===== config.mk =====
export PLATFORM = ihp-sg13g2
export DESIGN_NAME = bumper_backtrack_timer_flat
export DESIGN_NICKNAME = d
export VERILOG_FILES = /design/src/rtl/bumper_backtrack_timer_pkg.sv /design/src/rtl/bumper_backtrack_timer_if.sv /design/src/rtl/bumper_backtrack_timer_sec_tick_gen.sv /design/src/rtl/bumper_backtrack_timer.sv /design/src/flat_wrapper.sv
export SDC_FILE = /design/constraint.sdc
export NUM_CORES = 1
export LEC_CHECK = 0
export ABC_CLOCK_PERIOD_IN_PS = 2000
export BUFFER_PORTS_ARGS = -buffer_cell sg13g2_buf_4
export CORE_MARGIN = 35
export CORE_UTILIZATION = 59
export CTS_CLUSTER_DIAMETER = 150
export DETAILED_ROUTE_END_ITERATION = 8
export PLACE_DENSITY = 0.88
export SKIP_LAST_GASP = 1
export SLEW_MARGIN = 15
export SYNTH_ARGS = -nofsm -noshare
export SYNTH_HDL_FRONTEND = slang
export SYNTH_HIERARCHICAL = 1
export SYNTH_SLANG_ARGS = --single-unit

===== constraint.sdc =====
create_clock -name clk -period 2 [get_ports clk]
set_clock_uncertainty 0.15 [all_clocks]
set_input_delay 0.2 -clock clk [delete_from_list [all_inputs] [get_ports clk]]
set_output_delay 0.2 -clock clk [all_outputs]
set_load 0.05 [all_outputs]

===== src/rtl/bumper_backtrack_timer_pkg.sv =====
// Shared types and helpers for the bumper backtrack timer.
package bumper_timer_pkg;

    typedef enum logic [1:0] {
        IDLE     = 2'd0,
        ARM      = 2'd1,
        RUN      = 2'd2,
        WAIT_REL = 2'd3
    } bt_state_t;

    localparam int unsigned TRIG_ALL = 0;
    localparam int unsigned TRIG_ANY = 1;

    // Counter width able to hold 0..n-1, never narrower than one bit.
    function automatic int unsigned cnt_width(input int unsigned n);
        return (n > 1) ? $clog2(n) : 1;
    endfunction

endpackage


===== src/rtl/bumper_backtrack_timer_if.sv =====
// Bumper inputs and display/steering outputs of the backtrack timer.
interface bumper_backtrack_timer_if #(
    parameter int unsigned N_BUMPERS  = 2,
    parameter int unsigned DURATION_S = 5
);
    localparam int unsigned SECS_W = $clog2(DURATION_S + 1);

    logic [N_BUMPERS-1:0] bumper;
    logic                 abort;
    logic                 active;
    logic                 done_pulse;
    logic [SECS_W-1:0]    secs_left;
    logic [N_BUMPERS-1:0] trig_cause;

    modport master (
        output bumper, abort,
        input  active, done_pulse, secs_left, trig_cause
    );

    modport slave (
        input  bumper, abort,
        output active, done_pulse, secs_left, trig_cause
    );

endinterface


===== src/rtl/bumper_backtrack_timer_sec_tick_gen.sv =====
// Free-running sub-second counter; pulses once per CLK_HZ enabled cycles.
module sec_tick_gen
    import bumper_timer_pkg::*;
#(
    parameter int unsigned CLK_HZ = 100_000_000
) (
    input  logic clk,
    input  logic rst,
    input  logic clr,
    input  logic en,
    output logic sec_tick
);

    localparam int unsigned   TW       = cnt_width(CLK_HZ);
    localparam logic [TW-1:0] TICK_MAX = TW'(CLK_HZ - 1);

    logic [TW-1:0] tick_q;
    logic [TW-1:0] tick_d;

    // Next tick: clear wins over counting; wraps at CLK_HZ-1.
    always_comb begin
        tick_d = tick_q;
        if (clr) begin
            tick_d = '0;
        end else if (en) begin
            tick_d = (tick_q == TICK_MAX) ? '0 : tick_q + 1'b1;
        end
    end

    // Tick register with synchronous reset.
    always_ff @(posedge clk) begin
        if (rst) begin
            tick_q <= '0;
        end else begin
            tick_q <= tick_d;
        end
    end

    assign sec_tick = en & (tick_q == TICK_MAX);

endmodule


===== src/rtl/bumper_backtrack_timer.sv =====
// Backtrack timer: qualifies a bumper trigger, runs for DURATION_S seconds,
// then waits for bumper release before re-arming.
module bumper_backtrack_timer
    import bumper_timer_pkg::*;
#(
    parameter int unsigned CLK_HZ      = 100_000_000,
    parameter int unsigned DURATION_S  = 5,
    parameter int unsigned N_BUMPERS   = 2,
    parameter int unsigned TRIG_MODE   = 0,
    parameter int unsigned HOLD_CYCLES = 1,
    parameter int unsigned RETRIGGER   = 0
) (
    input logic                      clk,
    input logic                      rst,
    bumper_backtrack_timer_if.slave  bus
);

    localparam int unsigned         SECS_W    = $clog2(DURATION_S + 1);
    localparam int unsigned         HW        = cnt_width(HOLD_CYCLES);
    localparam logic [HW-1:0]       HOLD_LAST = HW'(HOLD_CYCLES - 1);
    localparam logic [SECS_W-1:0]   SECS_INIT = SECS_W'(DURATION_S);

    bt_state_t            state_q, state_d;
    logic [HW-1:0]        hold_q, hold_d;
    logic [SECS_W-1:0]    secs_q, secs_d;
    logic [N_BUMPERS-1:0] cause_q, cause_d;
    logic                 done_q, done_d;
    logic                 cond, cond_q, rise;
    logic                 retrig;
    logic                 sec_tick;

    assign cond = (TRIG_MODE == TRIG_ANY) ? |bus.bumper : &bus.bumper;
    assign rise = cond & ~cond_q;

    // Tick counter is held at zero outside RUN, so RUN entry always starts a fresh second.
    sec_tick_gen #(
        .CLK_HZ (CLK_HZ)
    ) u_sec_tick_gen (
        .clk      (clk),
        .rst      (rst),
        .clr      ((state_q != RUN) | retrig),
        .en       (state_q == RUN),
        .sec_tick (sec_tick)
    );

    // FSM next state: abort > expiry > retrigger > hold qualification.
    always_comb begin
        state_d = state_q;
        hold_d  = hold_q;
        secs_d  = secs_q;
        cause_d = cause_q;
        done_d  = 1'b0;
        retrig  = 1'b0;
        unique case (state_q)
            IDLE: begin
                hold_d = '0;
                if (cond) begin
                    if (HOLD_CYCLES == 1) begin
                        state_d = RUN;
                        secs_d  = SECS_INIT;
                        cause_d = bus.bumper;
                    end else begin
                        state_d = ARM;
                        hold_d  = HW'(1);
                    end
                end
            end
            ARM: begin
                if (bus.abort) begin
                    state_d = WAIT_REL;
                    hold_d  = '0;
                end else if (!cond) begin
                    state_d = IDLE;
                    hold_d  = '0;
                end else if (hold_q == HOLD_LAST) begin
                    state_d = RUN;
                    hold_d  = '0;
                    secs_d  = SECS_INIT;
                    cause_d = bus.bumper;
                end else begin
                    hold_d = hold_q + 1'b1;
                end
            end
            RUN: begin
                if (bus.abort) begin
                    state_d = WAIT_REL;
                    secs_d  = '0;
                end else if (sec_tick && secs_q == SECS_W'(1)) begin
                    state_d = WAIT_REL;
                    secs_d  = '0;
                    done_d  = 1'b1;
                end else if (RETRIGGER != 0 && rise) begin
                    retrig  = 1'b1;
                    secs_d  = SECS_INIT;
                    cause_d = bus.bumper;
                end else if (sec_tick) begin
                    secs_d = secs_q - 1'b1;
                end
            end
            WAIT_REL: begin
                // Held bumpers must be released before a new trigger is accepted.
                if (!cond) begin
                    state_d = IDLE;
                end
            end
            default: state_d = IDLE;
        endcase
    end

    // State and output registers with synchronous reset.
    always_ff @(posedge clk) begin
        if (rst) begin
            state_q <= IDLE;
            hold_q  <= '0;
            secs_q  <= '0;
            cause_q <= '0;
            done_q  <= 1'b0;
            cond_q  <= 1'b0;
        end else begin
            state_q <= state_d;
            hold_q  <= hold_d;
            secs_q  <= secs_d;
            cause_q <= cause_d;
            done_q  <= done_d;
            cond_q  <= cond;
        end
    end

    assign bus.active     = (state_q == RUN);
    assign bus.done_pulse = done_q;
    assign bus.secs_left  = secs_q;
    assign bus.trig_cause = cause_q;

endmodule


===== src/flat_wrapper.sv =====
// flat-port wrapper written by rule: the top's interface ports become plain ports
module bumper_backtrack_timer_flat import bumper_timer_pkg::*;
#(
    parameter int unsigned CLK_HZ      = 100_000_000,
    parameter int unsigned DURATION_S  = 5,
    parameter int unsigned N_BUMPERS   = 2,
    parameter int unsigned TRIG_MODE   = 0,
    parameter int unsigned HOLD_CYCLES = 1,
    parameter int unsigned RETRIGGER   = 0
)
  (clk, rst, bus_bumper, bus_abort, bus_active, bus_done_pulse, bus_secs_left, bus_trig_cause);
  bumper_backtrack_timer_if #(.N_BUMPERS(N_BUMPERS), .DURATION_S(DURATION_S)) bus_i ();
  input logic clk;
  input logic rst;
  input wire logic [$bits(bus_i.bumper)-1:0] bus_bumper;
  input wire logic [$bits(bus_i.abort)-1:0] bus_abort;
  output wire logic [$bits(bus_i.active)-1:0] bus_active;
  output wire logic [$bits(bus_i.done_pulse)-1:0] bus_done_pulse;
  output wire logic [$bits(bus_i.secs_left)-1:0] bus_secs_left;
  output wire logic [$bits(bus_i.trig_cause)-1:0] bus_trig_cause;
  assign bus_i.bumper = bus_bumper;
  assign bus_i.abort = bus_abort;
  assign bus_active = bus_i.active;
  assign bus_done_pulse = bus_i.done_pulse;
  assign bus_secs_left = bus_i.secs_left;
  assign bus_trig_cause = bus_i.trig_cause;
  bumper_backtrack_timer #(.CLK_HZ(CLK_HZ), .DURATION_S(DURATION_S), .N_BUMPERS(N_BUMPERS), .TRIG_MODE(TRIG_MODE), .HOLD_CYCLES(HOLD_CYCLES), .RETRIGGER(RETRIGGER)) u_core (.clk(clk), .rst(rst), .bus(bus_i));
endmodule

== Word-level counts from Yosys, hierarchy flattened ==
Cells that the tools add are included.
Operators by class
  equal/unequal tests: 14
  reduce and logical (&&, ||, !) cells: 10
  bitwise logic cells: 2
  mux-type cells: 27
  add/subtract/negate cells: 3
Operator list (number)
  27-bit by 1-bit adder with 27-bit output, second input constant: 1
  27-bit == test, second input constant: 1
  27-bit 2-to-1 mux: 1
  2-bit 2-to-1 mux: 11
  3-bit 2-to-1 mux: 7
  3-bit case mux with 3 select lines: 1
  2-bit inequality test, second input constant: 4
  2-bit case mux with 4 select lines: 1
  6-bit AND reduction: 1
  5-bit AND reduction: 1
  2-bit == test, second input constant: 2
  1-bit 2-to-1 mux: 4
  2-bit by 1-bit inequality test with 1-bit output, second input constant: 2
  4-bit by 2-bit inequality test with 1-bit output, second input constant: 1
  4-bit inequality test, second input constant: 1
  2-bit case mux with 2 select lines: 1
  4-bit AND reduction: 1
  3-bit by 1-bit == test with 1-bit output, second input constant: 1
  3-bit by 2-bit inequality test with 1-bit output, second input constant: 1
  3-bit nonzero test: 1
  3-bit OR reduction: 1
  3-bit by 1-bit subtractor with 3-bit output, second input constant: 1
  2-bit by 1-bit == test with 1-bit output, second input constant: 1
  2-bit logical NOT: 1
  8 further kinds: 8
Word-level totals
  bits in registers: 36
  input bits: 5
  word-level logic and storage cells: 62
  output and inout bits: 7

== Longest topological paths before layout ==
Gate-level depths: netlist of run 1.
  depth in word-level cells: 6
  depth in mapped cells: 9
  gate-level depth less buffers: 9

== Hierarchy ==
The synthesis of run 1 kept the hierarchy.
By module, submodules not included
  sec_tick_gen: instances 1, area each 2518.4 µm², cells an instance 141, sequential area each 1322.7 µm²
  bumper_backtrack_timer: instances 1, area each 771.1 µm², cells an instance 50, sequential area each 391.9 µm²

== Least setup slack after synthesis of run 1 ==
Ideal clock, no wire load.
  path kind: register to register
  start: register u_core.state_q[0]
  end: register u_core.secs_q[1] (netlist: u_core/bus.secs_left[1])
  period minus slack after synthesis: 1932 ps
  slack: 68 ps
  arrival: 1660 ps
  setup time: 122 ps
  data required time: 1728 ps
  path buffers: 0
  stages on the path, launching flop included: 10
  cell sequence: dfrbpq_1 > nand2b_2 > inv_1 > nand4_1 > or3_2 > nor4_2 > nor2_1 > a221oi_1 > a21o_1 > a21oi_1
On the way
  longest elaborated chain between the ends: 6
  elaborated cells on any way between the ends: 15
  those cells by class: eq/ne: 7; mux: 3; bitwise: 1; reduce/logical: 4
RTL lines
  start, declared: line bumper_backtrack_timer.sv:23  | bt_state_t state_q, state_d;
  start signal, assigned: line bumper_backtrack_timer.sv:120  | state_q <= state_d;
  2-bit == test (*)
  via bus_active: line flat_wrapper.sv:17  | output wire logic [$bits(bus_i.active)-1:0] bus_active;
  1-bit AND (*): line bumper_backtrack_timer_sec_tick_gen.sv:39  | assign sec_tick = en & (tick_q == TICK_MAX);
  via u_core.sec_tick: line bumper_backtrack_timer.sv:30  | logic sec_tick;
  1-bit logical AND: line bumper_backtrack_timer.sv:88  | end else if (sec_tick && secs_q == SECS_W'(1)) begin
  3-bit 2-to-1 mux: line bumper_backtrack_timer.sv:88
  3-bit 2-to-1 mux: line bumper_backtrack_timer.sv:85  | if (bus.abort) begin
  3-bit case mux with 3 select lines: line bumper_backtrack_timer.sv:54  | unique case (state_q)
  end signal, assigned: line bumper_backtrack_timer.sv:122  | secs_q <= secs_d;
  end, declared: line bumper_backtrack_timer.sv:25  | logic [SECS_W-1:0] secs_q, secs_d;
The timed path passes the listed nets; every way through them passes the cells marked *.
A chain may end at the register's enable or synchronous reset.

== Final worst setup path of run 1 ==
  start: register u_core.state_q[0]
  end: register u_core.secs_q[1] (netlist: u_core/bus.secs_left[1])
On the way
  longest elaborated chain between the ends: 6
  elaborated cells on any way between the ends: 15
  those cells by class: eq/ne: 7; mux: 3; bitwise: 1; reduce/logical: 4
RTL lines
  2-bit == test (*): line bumper_backtrack_timer.sv:42  | .en (state_q == RUN),
  1-bit AND (*): line bumper_backtrack_timer_sec_tick_gen.sv:39
  via u_core.sec_tick: line bumper_backtrack_timer.sv:30
  1-bit logical AND: line bumper_backtrack_timer.sv:88
  3-bit 2-to-1 mux: line bumper_backtrack_timer.sv:88
  3-bit 2-to-1 mux: line bumper_backtrack_timer.sv:85
  3-bit case mux with 3 select lines: line bumper_backtrack_timer.sv:54
Marked as above.

==> impl_metrics.py, run 1 <==
metrics = {
    "status": {
        "status": "complete, no violations",
    },
    "logic_synthesis": {
        "synth.avg_cell_area_um2": 17.2,
        "synth_top_area_share": 0.521,
        "synth.distinct_cells": 32,
        "synth_ff_type": "dfrbpq_1",
        "synth_top_cell_by_area": "dfrbpq_1",
        "postSynthCellCount": 191,
        "ys_ff_latch": 35,
        "syn_area_mm2": 0.00329,
        "yosysSeqAreaShare": 0.521,
        "synth-warning-count": 5,
        "yosys-top-cells-area": "dfrbpq_1 (52%), xor2_1 (8.8%), nor2_1 (6.8%)",
    },
    "power": {
        "switching_share": 0.156,
        "p_clk_frac": 0.243,
        "power_frac_comb": 0.052,
        "p_leak_nw": 110,
        "peakVddDrop_v": 0.00186,
        "power_density_mw_per_mm2": 354,
        "power_frac_seq": 0.704,
        "netSwitchingPower_mw": 0.214,
        "intPower_mw": 1.15,
    },
    "routing": {
        "remaining_drc_errors": 0,
        "route.metal4.wl_um": 74,
        "vias": 1402,
        "drtIter0Drc": 67,
        "vias_per_cell": 5.54,
        "metal3WireLength_um": 2010,
        "routed_wl_um": 4840,
        "first_pass_iters": 4,
        "wl_metal2_um": 2730,
        "wl_per_cell_um": 19.1,
        "detail-route-antenna-nets": 0,
    },
    "timing": {
        "drv_fanout": 0,
        "max_slew_margin": 0.874,
        "maxSlewViolCount": 0,
        "period_share": 0.917,
        "final.setup.tns_ns": 0,
        "fmax_mhz": 545,
        "max_slew.worst_pin.slew_ns": 0.317,
        "hold_slack_ns": 0.0823,
        "setup_violations": 0,
        "period_minus_slack_ns": 1.83,
        "final-hold-violation-count": 0,
        "rsz0062_at_grt": "no",
    },
    "clock_tree": {
        "numCtsBuffers": 9,
        "root_buffer": "buf_4",
        "cts.path.max_buffers": 2,
        "cts.clk_slew.worst_paths_ns": 0.04,
        "clk_latency_ns": 0.22,
        "cts_tree": "done",
        "cts-htree-levels": 3,
        "post-cts-setup-buffers": 0,
        "cts_resized": 0,
        "clock_sinks": 35,
    },
    "hold_path": {
        "min_path_type": "input pin to register",
    },
    "place": {
        "dpl.hpwl_um": 3710,
        "port_buffers": 11,
        "place_congestion": 0.494,
    },
    "finish": {
        "final_nets": 255,
        "antenna_cells": 0,
        "fin_util": 0.724,
        "drive_above_1_share": 0.111,
        "final_cell_mix": "dfrbpq_1 (35), tiehi (35), nor2_1 (31)",
        "layout-area-overhead-vs-synth_pct": 17.5,
    },
    "worst_setup_path": {
        "cp_slowest_cell": "a221oi_1",
        "cp.required_ns": 1.95,
        "cpPeakStageDelay_ns": 0.26,
        "worstPathMaxFanout": 6,
        "critPathArrivalTime_ns": 1.79,
        "cp-end-kind": "register",
        "crit_chain": "nand2b_2 > inv_1 > nand4_1 > or3_2 > nor4_2 > nor2_1 > a221oi_1 > nand3_1 > a21oi_1",
        "worst-setup-path-type": "register to register",
        "cp-start-kind": "register",
    },
    "die": {
        "fp.dieW_um": 145,
        "pin_count": 12,
        "row_count": 19,
        "n_tap_cell": 0,
        "fp.dieArea_mm2": 0.0209,
        "core_mm2": 0.00534,
        "die_h_um": 145,
        "start_util": 0.616,
    },
    "grt": {
        "track_usage": 0.0338,
        "grt_pass1_vias": 1443,
        "use_metal4": 0,
        "grt_pass1_wl_um": 8300,
        "gr-total-overflow": 0,
        "grt.metal2_usage": 0.0842,
        "grt_max_degree": 9,
        "grt_use_metal3": 0.0541,
        "antenna_found_initial": 0,
        "busiest_layer": "Metal2",
    },
    "flow_run": {
        "maxCapViolCount": 0,
    },
}
## Yosys cell counts (2+ instances only)
cell type / instances
or3_2: 2
nand4_1: 10
o21ai_1: 4
xor2_1: 20
nand2b_1: 3
buf_1: 2
nand3_1: 18
and3_1: 3
nand2_1: 8
nor4_2: 2
and2_1: 5
nor2_1: 31
nand3b_1: 3
a221oi_1: 3
tiehi: 2
xnor2_1: 5
or2_2: 2
nor3_1: 2
a21oi_1: 10
inv_1: 10
dfrbpq_1: 35
## critical path, delay by kind of cell, from the launching register on
| family | cells | cell delay (ns) |
|---|---|---|
| compound gates | 2 | 0.35 |
| flops | 1 | 0.21 |
| buf+inv | 1 | 0.07 |
| simple gates | 6 | 0.94 |
## layer usage
| metal | share of wire | vias to the layer above |
|---|---|---|
| Metal5 | 0.0050 | - |
| Metal4 | 0.015 | 2 |
| Metal3 | 0.42 | 22 |
| Metal2 | 0.56 | 614 |
| Metal1 | - | 764 |
## final timing paths
check	start	endpoint	slack, ns	cells after the start
worst min register to register	u_core/bus.trig_cause[0]$_SDFFE_PP0P_	u_core/bus.trig_cause[0]$_SDFFE_PP0P_	0.14	2
worst max-delay path	u_core/state_q[0]$_SDFFE_PP0P_	u_core/bus.secs_left[1]$_SDFFE_PP0P_	0.17	9
worst max register to register	u_core/state_q[0]$_SDFFE_PP0P_	u_core/bus.secs_left[1]$_SDFFE_PP0P_	0.17	9
worst min-delay path	bus_bumper[0]	u_core/state_q[0]$_SDFFE_PP0P_	0.08	3
## flip-flops by register name (all words and copies together) (netlist names)
name / flops
u_core/bus.secs_left: 3
u_core/state_q: 2
u_core/bus.done_pulse: 1
u_core/bus.trig_cause: 2
u_core/u_sec_tick_gen/tick_q: 27
## area by class of cell
type,count,area (µm²)
Sequential cell,35,1710
Clock inverter,5,27.2
Tie cell,35,254
Inverter,10,54.4
Fill cell,237,1480
Clock buffer,9,131
Timing Repair Buffer,19,227
Multi-Input combinational cell,140,1460
## stage by stage
stage | worst slack (ns) | instance area, µm² | instances | total power, mW
2_1_floorplan | 0.0679 | 3530 | 224 | 1.02
3_3_place_gp | 0.263 | 3690 | 238 | 1.04
3_5_place_dp | 0.194 | 3690 | 238 | 1.04
4_1_cts | 0.179 | 3870 | 253 | 1.38
5_1_grt | 0.0450 | 3870 | 253 | 1.41
6_report | 0.165 | 3870 | 253 | 1.37
## power by group through the flow
stage	sequential, mW	clock [mW]	combinational [mW]
2_1_floorplan	0.984	0	0.0349
3_3_place_gp	0.974	0	0.0683
3_5_place_dp	0.974	0	0.0688
4_1_cts	0.963	0.344	0.0709
5_1_grt	0.963	0.367	0.0792
6_report	0.963	0.333	0.0714
## timing repair
item                                    CTS  global route
endpoints found under the hold margin     4             0
endpoints found under the setup margin    0             0
hold buffers                              1             0
## cells by family after synthesis
family	after synthesis	synth area share
xor gates and xnor gates	25	0.110
DFF	35	0.521
buffers and inverters	14	0.0309
AOI/OAI and AO/OA	18	0.0557
other	2	0.00441
and+or+nand+nor	97	0.277
Note: power is estimated with default switching activity, not from simulation.
==> run 2, diff against run 1 <==
- ABC_AREA: unset -> 1
- CORE_UTILIZATION: 59 -> 60
- TNS_END_PERCENT: unset -> 100
==> run 2 against run 1 <==
  * Clock power hardly changed
  * Global-route usage grew 0.28 points
  * Critical path type unchanged
  * Sequential share of layout area is 2.7 points lower
  * Largest power group unchanged
  * Clock-buffer cell count unchanged
  * Synthesized cell count rose by 32%
  * Flip-flop and latch count stayed put
  * Setup slack gained 0.079 ns
  * Non-clock buffer count decreased by 3
  * Total power grew 14%
  * Hold slack improved by 0.047 ns
  * Cell area is 6.6% higher
==> impl_metrics.py, run 2 <==
metrics = {
    "finish": {
        "antenna_cells": 0,
        "final_nets": 316,
        "top_register": "u_core/u_sec_tick_gen/tick_q",
        "fin_util": 0.752,
        "layout-area-overhead-vs-synth_pct": 16.4,
        "seqCellArea_mm2": 0.00171,
        "drive_above_1_share": 0.178,
        "multiInputGateArea_mm2": 0.00159,
        "final_common_cell": "nand2_1",
        "final_cell_mix": "nand2_1 (47), nor2_1 (39), dfrbpq_1 (35), tiehi (35), inv_1 (33)",
        "fill_cells": 272,
        "largest_reg_flops": 27,
    },
    "routing": {
        "vias": 1628,
        "drtIter0Drc": 83,
        "routed_wl_um": 5410,
        "route.metal4.wl_um": 117,
        "first_pass_iters": 4,
        "vias_per_cell": 5.18,
        "detail-route-antenna-nets": 0,
        "wl_metal2_um": 2960,
        "metal3WireLength_um": 2330,
        "remaining_drc_errors": 0,
        "wl_per_cell_um": 17.2,
    },
    "logic_synthesis": {
        "synth_top_cell_by_area": "dfrbpq_1",
        "syn_area_mm2": 0.00354,
        "ys_ff_latch": 35,
        "synth.avg_cell_area_um2": 14.0,
        "synth-warning-count": 5,
        "synth_ff_type": "dfrbpq_1",
        "synth_top_area_share": 0.484,
        "yosysSeqAreaShare": 0.484,
        "synth.distinct_cells": 23,
        "postSynthCellCount": 253,
        "synth_common_cells": "nand2_1 (47), nor2_1 (39), dfrbpq_1 (35)",
        "yosys-top-cells-area": "dfrbpq_1 (48%), nand2_1 (9.6%), nor2_1 (8.0%)",
        "yosysMostFrequentCell": "nand2_1",
    },
    "clock_tree": {
        "cts_tree": "done",
        "cts.clk_slew.worst_paths_ns": 0.04,
        "clk_latency_ns": 0.22,
        "cts.path.max_buffers": 2,
        "numCtsBuffers": 9,
        "root_buffer": "buf_4",
        "clock_sinks": 35,
        "cts-htree-levels": 3,
        "cts_resized": 0,
        "post-cts-setup-buffers": 0,
    },
    "place": {
        "dpl.hpwl_um": 4360,
        "place_congestion": 0.492,
        "port_buffers": 11,
    },
    "timing": {
        "max_slew.worst_pin.slew_ns": 0.186,
        "final-hold-violation-count": 0,
        "max_slew_margin": 0.926,
        "fmax_mhz": 570,
        "period_share": 0.878,
        "final.setup.tns_ns": 0,
        "maxSlewViolCount": 0,
        "setup_violations": 0,
        "drv_fanout": 0,
        "period_minus_slack_ns": 1.76,
        "rsz0062_at_grt": "no",
    },
    "worst_setup_path": {
        "cp_num_buf_inv": 5,
        "cp-endpoint": "u_core/state_q[1]$_SDFFE_PP0P_",
        "cp_slowest_cell": "dfrbpq_1",
        "cpMostUsedCell": "nand2_1",
        "reg2reg_slack_ns": 0.24,
        "cp.required_ns": 1.94,
        "cp-start-kind": "register",
        "cpPeakStageDelay_ns": 0.24,
        "crit_start": "u_core/state_q[1]$_SDFFE_PP0P_",
        "worstPathMaxFanout": 7,
        "worst-setup-path-type": "register to register",
        "path_delay_family": "simple AND/OR/NAND/NOR gates",
        "r2r_start": "u_core/state_q[1]$_SDFFE_PP0P_",
        "critPathArrivalTime_ns": 1.70,
        "crit_chain": "inv_4 > nor2_2 > inv_1 > nor2_1 > inv_1 > nor2b_2 > nand2_1 > inv_2 > nand2_2 > inv_1 > nand2_1 > nand2_2 > nand2_1 > nand2_1 > nor2b_1",
        "cp-end-kind": "register",
        "r2r.worst_path.cells": 15,
        "regToRegEndpoint": "u_core/state_q[1]$_SDFFE_PP0P_",
        "cp_num_cells": 15,
    },
    "die": {
        "pin_count": 12,
        "core_mm2": 0.00548,
        "fp.dieArea_mm2": 0.0216,
        "fp.dieW_um": 147,
        "die_h_um": 147,
        "row_count": 19,
        "start_util": 0.646,
        "n_tap_cell": 0,
    },
    "grt": {
        "antenna_found_initial": 0,
        "grt_pass1_vias": 1646,
        "grt_max_degree": 9,
        "grt_pass1_wl_um": 9100,
        "gr-total-overflow": 0,
        "track_usage": 0.0366,
    },
    "power": {
        "power_density_mw_per_mm2": 378,
        "peakVddDrop_v": 0.00499,
        "p_leak_nw": 100,
    },
    "hold_path": {
        "min_path_type": "input pin to register",
        "holdCritStartpoint": "bus_bumper[0]",
    },
    "flow_run": {
        "maxCapViolCount": 0,
    },
    "status": {
        "status": "complete, no violations",
    },
}
==> run 2: cell types whose count changed in the layout (fill, tap and decap cells not counted), moves of 8 or more <==
cell,previous run,this run
inv_1,15,33
nand2_1,8,47
nand2_2,0,13
nor2_1,31,39
nor3_1,2,20
xor2_1,20,0
==> run 2: logic make-up (layout without fill, tap and decap cells) <==
kind of cell           after synthesis  in the layout  share of synthesized area
AND/OR/NAND/NOR                    163            163                      0.401
flip-flops                          35             35                      0.484
buffers and inverters               35             63                     0.0630
AO/OA/AOI/OAI                       18             18                     0.0477
other                                2             35                    0.00410
==> run 2: report_power, final <==
| part | switching, mW | internal (mW) |
|---|---|---|
| logic | 0.148 | 0.0752 |
| registers | 0.0206 | 0.981 |
| clock network | 0.160 | 0.172 |
| total | 0.329 | 1.23 |
==> run 2: how the worst min path moves through the flow <==
stage	endpoint	slack, ns	cells after the start
final	u_core/bus.trig_cause[1]$_SDFFE_PP0P_	0.13	5
after detailed placement	u_core/bus.trig_cause[1]$_SDFFE_PP0P_	0.15	2
after global placement	u_core/bus.trig_cause[0]$_SDFFE_PP0P_	0.13	2
after CTS	u_core/bus.trig_cause[0]$_SDFFE_PP0P_	0.12	5
after floorplan	u_core/bus.trig_cause[0]$_SDFFE_PP0P_	0.10	1
after global routing	u_core/bus.trig_cause[0]$_SDFFE_PP0P_	0.12	5
==> run 2: tightest hold or removal path, cell delays in order <==
cell     delay, ns
buf_4         0.06
nand2_2       0.04
inv_2         0.03
nand3_1       0.07
a21oi_1       0.07
==> run 2: area by class of cell <==
type,instances,area share
sequential,35,0.416
inverter,33,0.0467
clock inverter,5,0.00661
multi-input combinational,181,0.385
timing repair buffer,16,0.0520
clock buffer,9,0.0317
tie,35,0.0616
==> run 2: timing repair <==
action	in CTS	in global routing
endpoints found under the hold margin	4	0
hold buffers	2	0
setup endpoints to repair	0	0
==> run 2: metal layers <==
layer   GRT usage  share of wire
Metal2     0.0942           0.55
Metal3     0.0562           0.43
Metal4          0          0.022
Metal5          0              0
==> run 2: metrics by stage <==
step | area [µm²] | total power, mW | hold slack (ns) | cells | worst slack, ns
2_1_floorplan | 3780 | 1.17 | 0.103 | 286 | 0.280
3_3_place_gp | 3930 | 1.23 | 0.133 | 298 | 0.386
3_5_place_dp | 3930 | 1.23 | 0.148 | 298 | 0.270
4_1_cts | 4120 | 1.57 | 0.122 | 314 | 0.254
5_1_grt | 4120 | 1.61 | 0.119 | 314 | 0.122
6_report | 4120 | 1.56 | 0.129 | 314 | 0.245
==> run 3, diff against run 2 <==
- PLACE_DENSITY: 0.88 -> unset
- PLACE_DENSITY_LB_ADDON: unset -> 0.1
==> run 3 against run 2 <==
  * Hold slack better by 0.014 ns
  * Maximum frequency up 0.77%
  * Utilization unchanged
  * Highest routed layer unchanged
==> impl_metrics.py, run 3 (synthesis results as in run 2) <==
metrics = {
    "timing": {
        "final.setup.tns_ns": 0,
        "setup_violations": 0,
        "maxSlewViolCount": 0,
        "final-hold-violation-count": 0,
        "hold_slack_ns": 0.143,
        "rsz0062_at_grt": "no",
        "period_minus_slack_ns": 1.74,
        "max_slew.worst_pin.slew_ns": 0.189,
        "fin_ws_ns": 0.258,
        "drv_fanout": 0,
        "period_share": 0.871,
        "fmax_mhz": 574,
        "max_slew_margin": 0.925,
    },
    "place": {
        "port_buffers": 11,
        "placed_cell_area_mm2": 0.00393,
        "place_congestion": 0.468,
        "dpl.hpwl_um": 4210,
        "placed_cells": 298,
        "preCtsSetupSlack_ns": 0.292,
    },
    "hold_path": {
        "min_path_type": "input pin to register",
        "holdCritStartpoint": "bus_bumper[0]",
    },
    "routing": {
        "metal3WireLength_um": 2230,
        "wl_per_cell_um": 16.7,
        "vias_per_cell": 5.15,
        "routed_wl_um": 5260,
        "vias": 1618,
        "drtIter0Drc": 84,
        "detail-route-antenna-nets": 0,
        "first_pass_iters": 4,
        "remaining_drc_errors": 0,
        "routed.top_layer": "Metal4",
        "route.metal4.wl_um": 20,
        "wl_metal2_um": 3010,
    },
    "clock_tree": {
        "root_buffer": "buf_4",
        "cts-htree-levels": 3,
        "cts_resized": 0,
        "cts.clk_slew.worst_paths_ns": 0.04,
        "clk_latency_ns": 0.22,
        "numCtsBuffers": 9,
        "cts.path.max_buffers": 2,
        "cts_tree": "done",
        "clock_sinks": 35,
        "post-cts-setup-buffers": 0,
    },
    "worst_setup_path": {
        "path_delay_family": "simple AND/OR/NAND/NOR gates",
        "cp.required_ns": 1.95,
        "crit_chain": "inv_4 > nor2_2 > inv_1 > nor2_1 > inv_1 > nor2b_2 > nand2_1 > inv_2 > nand2_2 > inv_1 > nand2_1 > nand2_2 > nand2_1 > nand2_1 > nor2b_1",
        "worstPathMaxFanout": 7,
        "cpPeakStageDelay_ns": 0.24,
        "critPathArrivalTime_ns": 1.70,
        "worst-setup-path-type": "register to register",
        "cpMostUsedCell": "nand2_1",
        "reg2reg_slack_ns": 0.26,
        "cp_num_buf_inv": 5,
        "cp_slowest_cell": "dfrbpq_1",
        "cp-end-kind": "register",
        "crit_start": "u_core/state_q[1]$_SDFFE_PP0P_",
        "r2r_start": "u_core/state_q[1]$_SDFFE_PP0P_",
        "cp-start-kind": "register",
    },
    "finish": {
        "stdcell_area_mm2": 0.00412,
        "layout-area-overhead-vs-synth_pct": 16.4,
        "final_nets": 316,
        "antenna_cells": 0,
        "fin_util": 0.752,
        "final_common_cell": "nand2_1",
        "top_register": "u_core/u_sec_tick_gen/tick_q",
        "drive_above_1_share": 0.178,
        "fill_cells": 281,
        "final_cells": 314,
        "largest_reg_flops": 27,
        "final_cell_mix": "nand2_1 (47), nor2_1 (39), dfrbpq_1 (35), tiehi (35), inv_1 (33)",
    },
    "die": {
        "fp.dieArea_mm2": 0.0216,
        "die_h_um": 147,
        "fp.dieW_um": 147,
        "core_mm2": 0.00548,
        "start_util": 0.646,
        "pin_count": 12,
        "n_tap_cell": 0,
        "row_count": 19,
    },
    "grt": {
        "gr-total-overflow": 0,
        "grt_max_degree": 9,
        "track_usage": 0.0355,
        "grt_pass1_wl_um": 8960,
        "grt_pass1_vias": 1664,
        "antenna_found_initial": 0,
    },
    "power": {
        "power_density_mw_per_mm2": 378,
        "total_power_mw": 1.56,
        "p_leak_nw": 96.8,
        "peakVddDrop_v": 0.00371,
    },
    "status": {
        "status": "complete, no violations",
    },
    "flow_run": {
        "maxCapViolCount": 0,
    },
}
-- run 3: final timing paths --
path | endpoint | cells past startpoint
worst min-delay path | u_core/bus.trig_cause[1]$_SDFFE_PP0P_ | 5
worst min register to register | u_core/bus.trig_cause[0]$_SDFFE_PP0P_ | 2
worst max register to register | u_core/state_q[1]$_SDFFE_PP0P_ | 15
worst max-delay path | u_core/state_q[1]$_SDFFE_PP0P_ | 15
-- run 3: what timing repair did --
action,CTS,global route
setup endpoints to repair,0,0
hold buffers,2,0
hold endpoints to repair,4,0
-- run 3: cell type report --
cell class / instances / area (µm²) / share of cell area
multi-input cells: 181 / 1590 / 0.385
tie cells: 35 / 254 / 0.0616
clock inverters: 5 / 27.2 / 0.00661
repair buffers: 16 / 214 / 0.0520
inverters: 33 / 192 / 0.0467
flip-flops and latches: 35 / 1710 / 0.416
clock buffers: 9 / 131 / 0.0317
-- run 3: worst min-delay path: stages --
cell and delay [ns]:
buf_4 0.06, nand2_2 0.04, inv_2 0.03, nand3_1 0.08, a21oi_1 0.07
-- run 3: power breakdown --
group / switching, mW / internal [mW] / total (mW)
sequential: 0.0209 / 0.981 / 1.00
clock: 0.161 / 0.172 / 0.333
combinational: 0.145 / 0.0751 / 0.220
total: 0.327 / 1.23 / 1.56
-- run 3: routing by layer --
layer	vias to the layer above	track usage
Metal1	911	-
Metal2	696	0.0901
Metal3	11	0.0556
Metal4	0	0
Metal5	-	0
